==> config.mk <==
export PLATFORM = ihp-sg13g2
export DESIGN_NAME = event_encoder
export DESIGN_NICKNAME = d
export VERILOG_FILES = /design/src/rtl/event_encoder_pkg.sv /design/src/rtl/code_fifo.sv /design/src/rtl/event_encoder.sv
export SDC_FILE = /design/constraint.sdc
export NUM_CORES = 1
export LEC_CHECK = 0
export BUFFER_PORTS_ARGS = -buffer_cell sg13g2_buf_2
export CORE_MARGIN = 22
export CORE_UTILIZATION = 43
export CTS_BUF_LIST = sg13g2_buf_4
export DETAILED_ROUTE_END_ITERATION = 12
export PLACE_DENSITY_LB_ADDON = 0.3
export SYNTH_ARGS = -nofsm -noshare
export SYNTH_HDL_FRONTEND = slang
export SYNTH_SLANG_ARGS = --single-unit
==> constraint.sdc <==
create_clock -name clk -period 2.1 [get_ports clk]
set_clock_uncertainty 0.05 [all_clocks]
set_input_delay 0.315 -clock clk [delete_from_list [all_inputs] [get_ports clk]]
set_output_delay 0.315 -clock clk [all_outputs]
set_load 0.03 [all_outputs]
==> src/rtl/event_encoder_pkg.sv <==
// Shared code constants and priority helpers for the event encoder.
// Bit k of a mask corresponds to request line Ik; bit 1 (I1) has the highest priority.
package event_encoder_pkg;

   localparam logic [1:0] CODE_I1 = 2'b11;
   localparam logic [1:0] CODE_I2 = 2'b10;
   localparam logic [1:0] CODE_I3 = 2'b01;
   localparam logic [1:0] CODE_I4 = 2'b00;

   // One-hot grant of the highest-priority set bit (zero mask gives zero grant).
   function automatic logic [4:1] prio_onehot(input logic [4:1] mask);
      logic [4:1] g;
      g = '0;
      if (mask[1])      g[1] = 1'b1;
      else if (mask[2]) g[2] = 1'b1;
      else if (mask[3]) g[3] = 1'b1;
      else if (mask[4]) g[4] = 1'b1;
      return g;
   endfunction

   // Code of the highest-priority set bit; an empty mask maps to CODE_I4.
   function automatic logic [1:0] prio_code(input logic [4:1] mask);
      logic [1:0] c;
      c = CODE_I4;
      if (mask[1])      c = CODE_I1;
      else if (mask[2]) c = CODE_I2;
      else if (mask[3]) c = CODE_I3;
      return c;
   endfunction

endpackage

==> src/rtl/code_fifo.sv <==
// Synchronous FIFO with a separate occupancy counter; push is accepted when full
// only if a pop happens in the same cycle. Head reads as zero while empty.
module code_fifo #(
   parameter int DEPTH = 4,
   parameter int CW    = $clog2(DEPTH) + 1,
   parameter int W     = 2
) (
   input  logic          clk,
   input  logic          rst_n,
   input  logic          push_i,
   input  logic [W-1:0]  din_i,
   input  logic          pop_i,
   output logic [W-1:0]  dout_o,
   output logic          full_o,
   output logic          empty_o,
   output logic [CW-1:0] count_o
);

   localparam int AW = $clog2(DEPTH);

   logic [DEPTH-1:0][W-1:0] mem_q;
   logic [AW-1:0]           wr_ptr_q, wr_ptr_d;
   logic [AW-1:0]           rd_ptr_q, rd_ptr_d;
   logic [CW-1:0]           count_q, count_d;
   logic                    do_push, do_pop;

   assign empty_o = (count_q == '0);
   assign full_o  = (count_q == CW'(DEPTH));
   assign count_o = count_q;
   assign dout_o  = empty_o ? '0 : mem_q[rd_ptr_q];

   assign do_pop  = pop_i & ~empty_o;
   assign do_push = push_i & (~full_o | do_pop);

   always_comb begin
      wr_ptr_d = wr_ptr_q;
      rd_ptr_d = rd_ptr_q;
      count_d  = count_q;
      if (do_push) wr_ptr_d = wr_ptr_q + 1'b1;
      if (do_pop)  rd_ptr_d = rd_ptr_q + 1'b1;
      case ({do_push, do_pop})
         2'b10:   count_d = count_q + 1'b1;
         2'b01:   count_d = count_q - 1'b1;
         default: count_d = count_q;
      endcase
   end

   always_ff @(posedge clk or negedge rst_n) begin
      if (!rst_n) begin
         wr_ptr_q <= '0;
         rd_ptr_q <= '0;
         count_q  <= '0;
         mem_q    <= '0;
      end else begin
         wr_ptr_q <= wr_ptr_d;
         rd_ptr_q <= rd_ptr_d;
         count_q  <= count_d;
         if (do_push) mem_q[wr_ptr_q] <= din_i;
      end
   end

endmodule

==> src/rtl/event_encoder.sv <==
// Rising-edge event encoder: per-line edge detect, sticky pending bits, fixed-priority
// arbiter feeding a code FIFO delivered over VALID/READY, with a sticky overrun flag.
module event_encoder
   import event_encoder_pkg::*;
#(
   parameter int DEPTH = 4,
   parameter int CW    = $clog2(DEPTH) + 1
) (
   input  logic          clk,
   input  logic          rst_n,
   input  logic          I1,
   input  logic          I2,
   input  logic          I3,
   input  logic          I4,
   output logic          Y1,
   output logic          Y2,
   output logic          VALID,
   input  logic          READY,
   output logic [CW-1:0] COUNT,
   output logic          OVR,
   input  logic          OVR_CLR
);

   logic [4:1] lines;
   logic [4:1] s_q;
   logic [4:1] pend_q, pend_d;
   logic [4:1] edge_det;
   logic [4:1] grant;
   logic       ovr_q, ovr_d;
   logic       ovr_set;
   logic       fifo_full, fifo_empty;
   logic       pop, push, can_push;
   logic [1:0] push_code;
   logic [1:0] head;

   assign lines    = {I4, I3, I2, I1};
   assign edge_det = lines & ~s_q;

   assign pop      = ~fifo_empty & READY;
   assign can_push = ~fifo_full | pop;

   always_comb begin
      grant     = '0;
      push_code = prio_code(pend_q);
      if (can_push) grant = prio_onehot(pend_q);
      push      = |grant;
      // A new edge on the line being granted re-arms it instead of counting as overrun.
      pend_d    = (pend_q & ~grant) | edge_det;
      ovr_set   = |(edge_det & pend_q & ~grant);
      ovr_d     = ovr_set | (ovr_q & ~OVR_CLR);
   end

   always_ff @(posedge clk or negedge rst_n) begin
      if (!rst_n) begin
         s_q    <= '0;
         pend_q <= '0;
         ovr_q  <= 1'b0;
      end else begin
         s_q    <= lines;
         pend_q <= pend_d;
         ovr_q  <= ovr_d;
      end
   end

   code_fifo #(
      .DEPTH (DEPTH),
      .CW    (CW),
      .W     (2)
   ) u_fifo (
      .clk     (clk),
      .rst_n   (rst_n),
      .push_i  (push),
      .din_i   (push_code),
      .pop_i   (READY),
      .dout_o  (head),
      .full_o  (fifo_full),
      .empty_o (fifo_empty),
      .count_o (COUNT)
   );

   assign VALID = ~fifo_empty;
   assign Y1    = head[1];
   assign Y2    = head[0];
   assign OVR   = ovr_q;

endmodule

==> results of run 1 <==
final cells by class:
type	instances	area share
Multi-Input combinational cell	67	0.3693
Clock buffer	5	0.03197
Inverter	5	0.01199
Sequential cell	24	0.5180
Timing Repair Buffer	18	0.06874
logic make-up after synthesis:
kind of cell,count (synthesis),share of synthesized area
AO/OA/AOI/OAI,16,0.08560
XOR/XNOR,6,0.04237
buffers and inverters,6,0.02030
AND/OR/NAND/NOR,34,0.1633
flip-flops,24,0.5719
multiplexers,11,0.1165
flip-flops by register name, summed over array words and instances, names as in the netlist:
signal / count
s_q: 4
u_fifo.rd_ptr_q: 2
pend_q: 4
OVR: 1
u_fifo.wr_ptr_q: 2
u_fifo.count_o: 3
u_fifo.mem_q: 8
final timing paths:
path / end / slack (ns) / depth (start not counted)
worst max-delay path: Y1 / 0.84 / 3
worst min-delay path: s_q[4] / 0.16 / 1
worst max register to register: u_fifo.count_o[0] / 0.90 / 4
worst min register to register: pend_q[2] / 0.27 / 2
max in group asynchronous: u_fifo.mem_q[1] / 1.45 / 2
min in group asynchronous: u_fifo.wr_ptr_q[0] / 0.25 / 1
worst max-delay path, stage by stage (launching register included):
cell	delay [ns]
dfrbpq_1	0.26
mux4_1	0.26
and2_1	0.08
buf_2	0.11
synth_stat cells:
cell / n
o21ai_1: 5
a21oi_1: 3
a22oi_1: 1
nor4_1: 1
a21o_1: 5
nand2b_1: 2
or4_2: 1
dfrbpq_1: 24
nor2b_1: 4
or2_1: 1
nor2_1: 3
nand3_1: 6
or3_1: 2
a21oi_2: 1
nand2_1: 3
and2_1: 5
nand3b_1: 2
nor4_2: 1
nor3_1: 2
xnor2_1: 5
a221oi_1: 1
nand4_1: 1
inv_1: 5
buf_4: 1
mux4_1: 2
mux2_1: 9
xor2_1: 1
cells in the final DEF, fill, tap and decap left out, types with 2 or more instances in the layout:
cell type,instances
nand3_1,6
inv_1,5
buf_1,4
nand2b_1,2
and2_1,5
dfrbpq_1,24
xnor2_1,5
nand3b_1,2
mux4_1,2
or3_1,2
nor2_1,3
buf_2,14
nand2_1,3
nor3_1,2
o21ai_1,5
a21oi_1,3
nor2b_1,4
buf_4,5
a21o_1,5
mux2_1,9
stage by stage:
stage	std cells	util	hold slack (ns)
floorplan	97	-	0.2352
global placement	114	0.4705	0.2546
detailed placement	114	0.4705	0.2566
CTS	119	0.4860	0.1565
global route	119	0.4860	0.1492
finish	119	0.4860	0.1634
power breakdown:
part	total, uW	internal [uW]	switching, uW
sequential	936	839	96.9
combinational	467	252	215
clock	180	87.7	92.2
total	1580	1180	404
routing by layer:
metal,GRT usage,vias up,share of wire
Metal1,-,411,-
Metal2,0.09266,322,0.55
Metal3,0.05438,7,0.44
Metal4,0,0,0.0094
Metal5,0,-,0
==> results_dict.tcl, run 1 <==
set metrics [dict create \
    grt_pass1_vias 772 \
    antenna_found_initial 0 \
    antenna_cells 0 \
    cp-end-kind "output port" \
    fanout_violations 0 \
    tightestPinTransition_ns 0.3774 \
    synth.area.top_cells "dfrbpq_1, mux2_1, mux4_1, xnor2_1, a21o_1" \
    wl_per_cell_um 24.90 \
    syn_area_um2 2056 \
    seq_area_frac_synth 0.5719 \
    crit_type "register to output port" \
    ant_nets 0 \
    vias_per_cell 6.218 \
    p_leak_uw 0.1611 \
    fin_tns_setup_ns 0 \
    clkTransAtPathRegs_ns 0.04 \
    rsz0062_at_grt "no" \
    relSlewSlack 0.8495 \
    drv_slew 0 \
    grt_overflow_total 0 \
    maxCapViolCount 0 \
    fillers 273 \
    cts_sinks 24 \
    period_minus_slack_ns 1.260 \
    setup_viol 0 \
    min_period_over_period 0.6000 \
    pre_cts_ws_ns 0.9080 \
    finalNetCount 129 \
    die_x_um 113.1 \
    cts_resized 0 \
    dr_wl_metal3_mm 1.307 \
    path_max_fanout 4 \
    rows 18 \
    gp_congestion 0.4965 \
    status "completed" \
    grt_first_pass_wirelength_mm 4.860 \
    track_usage 0.03548 \
    first_pass_iters 4 \
    timing.rr.start "pend_q[3]" \
    fmax_ghz 0.7936 \
    synth-seq-cells 24 \
    cts_buffers 5 \
    peakVddDrop_mv 2.503 \
    drtIter0Drc 47 \
    hold_path.class "input port to register" \
    seq_area_um2 1176 \
    min_from "I4" \
    cts_setup_buffers 0 \
    cts-root-buf "buf_4" \
    postSynthCellCount 97 \
    die_height_um 113.1 \
    cts_tree "built" \
    hold_viol 0 \
    synth_cell_types 27 \
    grt_max_degree 9 \
    h-tree-depth 2 \
    yosys_warnings 1 \
    tap_cells 0 \
    drc 0 \
    port_buffers 14 \
    area_growth_pct 10.41 \
    hold_buffers 0 \
    dpl.hpwl_mm 2.357 \
    place_area_um2 2197 \
    die-area_um2 12800 \
    crit_required_ns 1.74 \
    synth_top_cell_area_share 0.5719 \
    postLayoutCellArea_um2 2270 \
    design.portCount 15 \
    multi_input_area_um2 838.3 \
    syn-num-nets 105 \
    wirelength_mm 2.963 \
    syn_avg_cell_area_um2 21.19 \
    dr_wl_metal4_um 28 \
    drt-metal2-wl_mm 1.627 \
    p_total_uw 1583 \
    crit_path_start_kind "register" \
    startpoint "u_fifo.rd_ptr_q[0]" \
    start_util 0.4402 \
    cts_buffer_depth 2 \
    synth.largest_area_cell "dfrbpq_1" \
    drive_gt1_frac 0.1849 \
    arrival_ns 0.90 \
    worstSkewPairLatency_ns 0.19 \
    routed-via-count 740 \
    finalWorstSetupSlack_ns 0.8399 \
    core_um2 4670 \
    powerDensity_nw_per_um2 697.6 \
]
(Power assumes the default switching activity.)
==> inputs of run 2 (changes only) <==
- ABC_AREA: not set -> 1
- clock period: 2.1 -> 1.2 ns (I/O delays scaled with it)
==> run 2 against run 1 <==
Against the previous run:
- combinational power increased by 83%
- flip-flop and latch count unchanged
- first-iteration DRC count increased by 28%
- critical path type is now register to register
- critical endpoint is now u_fifo.count_o[0]
- largest cell class unchanged
==> results_dict.tcl, run 2 <==
set metrics [dict create \
    largestRegisters "u_fifo.mem_q x8, pend_q x4, s_q x4" \
    track_usage 0.03722 \
    cts-root-buf "buf_4" \
    fmax_ghz 0.9046 \
    powerDensity_nw_per_um2 1216 \
    synth.largest_area_cell "dfrbpq_1" \
    die_x_um 112.9 \
    vias_per_cell 5.747 \
    grt_first_pass_wirelength_mm 5.090 \
    drtIter0Drc 60 \
    design.portCount 15 \
    cp_top_family "simple AND/OR/NAND/NOR gates" \
    clkTransAtPathRegs_ns 0.05 \
    syn-num-nets 132 \
    cts_sinks 24 \
    p_int_uw 1944 \
    routed-via-count 839 \
    grt_pass1_vias 844 \
    net-switching-power_uw 813.8 \
    seq_area_um2 1178 \
    antenna_cells 0 \
    fin_util 0.4856 \
    period_minus_slack_ns 1.105 \
    wirelength_mm 3.139 \
    min_period_over_period 0.9212 \
    h-tree-depth 2 \
    sequentialPowerShare 0.578 \
    path_max_fanout 8 \
    start_util 0.4375 \
    synth_flop_cell "dfrbpq_1" \
    cts_buffer_depth 2 \
    first_pass_iters 4 \
    grt_max_degree 9 \
    setup_viol 0 \
    synth.area.top_cells "dfrbpq_1, o21ai_1, inv_1, nand2_1, nor2_1" \
    rows 18 \
    final_common_cell "dfrbpq_1" \
    cts_tree "built" \
    p_clk_frac 0.112 \
    fin_tns_setup_ns 0 \
    syn_area_um2 2043 \
    cts_buffers 5 \
    worstSkewPairLatency_ns 0.19 \
    drv_slew 0 \
    dpl.hpwl_mm 2.501 \
    ant_nets 0 \
    top_register "u_fifo.mem_q" \
    status "completed" \
    port_buffers 14 \
    drive_gt1_frac 0.2123 \
    path_cells "nor2_2 > nand3_1 > nand2_2 > o21ai_1 > xor2_1" \
    finalNetCount 156 \
    yosys_warnings 1 \
    fanout_violations 0 \
    fillers 275 \
    cp-end-kind "register" \
    wl_per_cell_um 21.50 \
    grt_overflow_total 0 \
    critical_path_buf_inv_count 0 \
    crit_path_start_kind "register" \
    postSynthCellCount 124 \
    maxCapViolCount 0 \
    antenna_found_initial 0 \
    drc 0 \
    peakVddDrop_mv 7.809 \
    die-area_um2 12750 \
    min_from "I4" \
    synth_cell_types 21 \
    syn_avg_cell_area_um2 16.48 \
    core_um2 4670 \
    crit_required_ns 1.22 \
    power_frac_comb 0.309 \
    area_growth_pct 11.01 \
    largest_register_ffs 8 \
    cp_slowest_cell "dfrbpq_1" \
    p_leak_uw 0.1592 \
    relSlewSlack 0.9045 \
    die_height_um 112.9 \
    crit_type "register to register" \
    hold_path.class "input port to register" \
    yosysMostFrequentCell "dfrbpq_1" \
    switching_share 0.2950 \
    timing.rr.start "pend_q[1]" \
    critPathMaxStageDelay_ns 0.20 \
    seq_area_frac_synth 0.5755 \
    synth-seq-cells 24 \
    rsz0062_at_grt "no" \
    startpoint "pend_q[1]" \
    hold_viol 0 \
    tightestPinTransition_ns 0.2395 \
    most-common-layout-cells "dfrbpq_1, inv_1, buf_2, o21ai_1" \
    yosys-top-cells-count "dfrbpq_1, inv_1, o21ai_1" \
    tap_cells 0 \
    synth_top_cell_area_share 0.5755 \
    gp_congestion 0.4749 \
    arrival_ns 1.12 \
    multi_input_area_um2 751.2 \
]
==> run 2: worst reg2reg max path, delay by kind of cell (launching register included) <==
family | cells | stage delay [ns]
compound gates | 1 | 0.11
simple gates | 3 | 0.50
xor+xnor | 1 | 0.12
flops | 1 | 0.20
==> run 2: cell type report <==
class,instances,share of cell area
Clock buffer,5,0.03200
Sequential cell,24,0.5192
Timing Repair Buffer,17,0.06560
Inverter,21,0.05200
Multi-Input combinational cell,79,0.3312
==> run 2: cell families (layout without fill, tap and decap cells) <==
logic type	after synthesis	after routing	synth area share
AND/OR/NAND/NOR	47	47	0.2061
XOR/XNOR	4	4	0.02842
flip-flops	24	24	0.5755
AO/OA/AOI/OAI	28	28	0.1332
buffers and inverters	21	43	0.05684
==> run 2: layer usage <==
layer	track usage	vias up	wire length, um
Metal5	0	-	0
Metal4	0	0	105
Metal3	0.05661	14	1360
Metal2	0.09768	361	1672
Metal1	-	464	-
==> run 2: worst paths after layout <==
| path | to | cells after the start | slack [ns] |
|---|---|---|---|
| worst max-delay path | u_fifo.count_o[0] | 5 | 0.09 |
| worst min-delay path | s_q[4] | 1 | 0.03 |
| worst max register to register | u_fifo.count_o[0] | 5 | 0.09 |
| worst min register to register | u_fifo.mem_q[1] | 2 | 0.24 |
| max in group asynchronous | OVR | 2 | 0.63 |
| min in group asynchronous | pend_q[1] | 1 | 0.16 |
==> run 2: power by group through the flow <==
stage	Combinational, uW	Sequential (uW)	Clock [uW]
CTS	866	1590	321
global placement	855	1600	0
floorplan	579	1630	0
detailed placement	859	1610	0
global route	961	1620	343
finish	853	1600	310
==> run 2: through the flow <==
stage / std cells / total power [uW] / setup slack [ns] / area (um^2) / hold slack (ns)
after floorplan: 124 / 2208 / 0.1495 / 2043 / 0.1622
after global placement: 141 / 2454 / 0.1105 / 2192 / 0.2271
after detailed placement: 141 / 2466 / 0.07729 / 2192 / 0.2291
after CTS: 146 / 2781 / 0.02690 / 2264 / 0.02735
after global routing: 146 / 2923 / 0.002427 / 2268 / 0.01791
final: 146 / 2758 / 0.09457 / 2268 / 0.03495
==> run 2: timing repair <==
| item | 4_1_cts | 5_1_grt |
|---|---|---|
| setup buffers | 0 | 0 |
| resized for setup | 0 | 2 |
| hold buffers | 0 | 0 |
| hold endpoints to repair | 0 | 0 |
| endpoints found under the setup margin | 0 | 2 |
==> inputs of run 3 (changes only) <==
- clock period: 1.2 -> 1.33 ns (I/O delays scaled with it)
==> run 3 against run 2 <==
Against the previous run:
- routed wire length is 2.6% higher
- die area unchanged
- sequential power shrank 10%
- register-to-register slack better by 0.12 ns
- sequential share of layout area about the same
- critical path type is now register to output port
- largest power group unchanged
==> results_dict.tcl, run 3 (same netlist as run 2, synthesis figures left out) <==
set metrics [dict create \
    status "completed" \
    fmax_ghz 0.8411 \
    cts_tree "built" \
    finalNetCount 156 \
    drive_gt1_frac 0.1986 \
    min_period_over_period 0.8940 \
    area_growth_pct 10.83 \
    antenna_cells 0 \
    die_x_um 112.9 \
    cts_setup_buffers 0 \
    fanout_violations 0 \
    cp-end-kind "output port" \
    top_register "u_fifo.mem_q" \
    clkTransAtPathRegs_ns 0.05 \
    fillers 280 \
    worstHoldPathCells 1 \
    arrival_ns 0.94 \
    antenna_found_initial 0 \
    cts_buffers 5 \
    final_common_cell "dfrbpq_1" \
    relSlewSlack 0.9061 \
    gp_congestion 0.4776 \
    rsz0062_at_grt "no" \
    port_buffers 14 \
    min_from "I4" \
    start_util 0.4375 \
    cts_buffer_depth 2 \
    dpl.hpwl_mm 2.564 \
    timing.rr.start "pend_q[1]" \
    first_pass_iters 4 \
    peakVddDrop_mv 15.97 \
    die_height_um 112.9 \
    period_minus_slack_ns 1.189 \
    track_usage 0.03888 \
    crit_path_start_kind "register" \
    whs_endpoint "s_q[4]" \
    hold_path.class "input port to register" \
    drv_slew 0 \
    place_inst 141 \
    p_leak_uw 0.1602 \
    routed-via-count 829 \
    crit_type "register to output port" \
    cts_sinks 24 \
    grt_pass1_vias 861 \
    rows 18 \
    setup_viol 0 \
    design.portCount 15 \
    wl_per_cell_um 22.05 \
    r2r_cells 5 \
    hold_viol 0 \
    stdcell_count 146 \
    hold_buffers 0 \
    drc 0 \
    grt_max_degree 9 \
    cts_resized 0 \
    cts-root-buf "buf_4" \
    reg2reg_slack_ns 0.21 \
    most-common-layout-cells "dfrbpq_1, inv_1, buf_2, o21ai_1" \
    wirelength_mm 3.220 \
    maxCapViolCount 0 \
    drtIter0Drc 55 \
    ant_nets 0 \
    largest_register_ffs 8 \
    vias_per_cell 5.678 \
    r2r_end "u_fifo.count_o[0]" \
    tightestPinTransition_ns 0.2354 \
    grt_overflow_total 0 \
    powerDensity_nw_per_um2 1102 \
    path_max_fanout 6 \
    fin_tns_setup_ns 0 \
    die-area_um2 12750 \
    tap_cells 0 \
    grt_first_pass_wirelength_mm 5.234 \
    core_um2 4670 \
    crit_required_ns 1.08 \
    worstSkewPairLatency_ns 0.20 \
    largestRegisters "u_fifo.mem_q x8, pend_q x4, s_q x4" \
    h-tree-depth 2 \
]
[run 3: cell count changes in the layout (fill, tap and decap cells not counted)]
| cell | before | now |
|---|---|---|
| inv_2 | 2 | 1 |
| inv_1 | 19 | 20 |
| dfrbpq_1 | 23 | 24 |
| dfrbpq_2 | 1 | 0 |
[run 3: where the power goes]
part           switching (uW)  internal, uW
sequential                109          1330
combinational             488           285
clock                     148           139
[run 3: metal layers]
metal / global-route usage / vias up / routed length (um)
Metal3: 0.05747 / 15 / 1372
Metal1: - / 464 / -
Metal5: 0 / - / 0
Metal2: 0.1042 / 350 / 1798
Metal4: 0 / 0 / 49
[run 3: worst max-delay path by stage]
| stage | start | to | slack, ns |
|---|---|---|---|
| 5_1_grt | u_fifo.rd_ptr_q[0] | Y2 | 0.02 |
| 3_5_place_dp | pend_q[1] | u_fifo.count_o[0] | 0.21 |
| 4_1_cts | u_fifo.rd_ptr_q[0] | Y1 | 0.13 |
| 3_3_place_gp | pend_q[1] | u_fifo.count_o[0] | 0.24 |
| 2_1_floorplan | u_fifo.count_o[0] | u_fifo.count_o[0] | 0.28 |
| 6_report | u_fifo.rd_ptr_q[0] | Y1 | 0.14 |
[run 3: worst max-delay path: stages, from the launching register on]
cell and delay, ns:
dfrbpq_1 0.23, inv_1 0.13, nand2b_1 0.06, nand3_1 0.08, a22oi_1 0.10, buf_2 0.14
[run 3: metrics by stage]
stage               hold slack, ns  total power [uW]  utilization  setup slack (ns)  instance area, um^2
finish                     0.04558              2496       0.4848            0.1410                 2264
global route               0.02790              2647       0.4848           0.02473                 2264
CTS                        0.04301              2520       0.4848            0.1265                 2264
detailed placement          0.2377              2233       0.4693            0.2070                 2192
global placement            0.2355              2216       0.4693            0.2439                 2192
floorplan                   0.1817              1992            -            0.2795                 2043
[run 3: area by class of cell]
type,instances,area [um^2],share of cell area
clock buffer,5,72.58,0.03205
multi-input combinational,79,751.2,0.3317
sequential,24,1176,0.5192
inverter,21,116.1,0.05128
timing repair buffer,17,148.8,0.06571
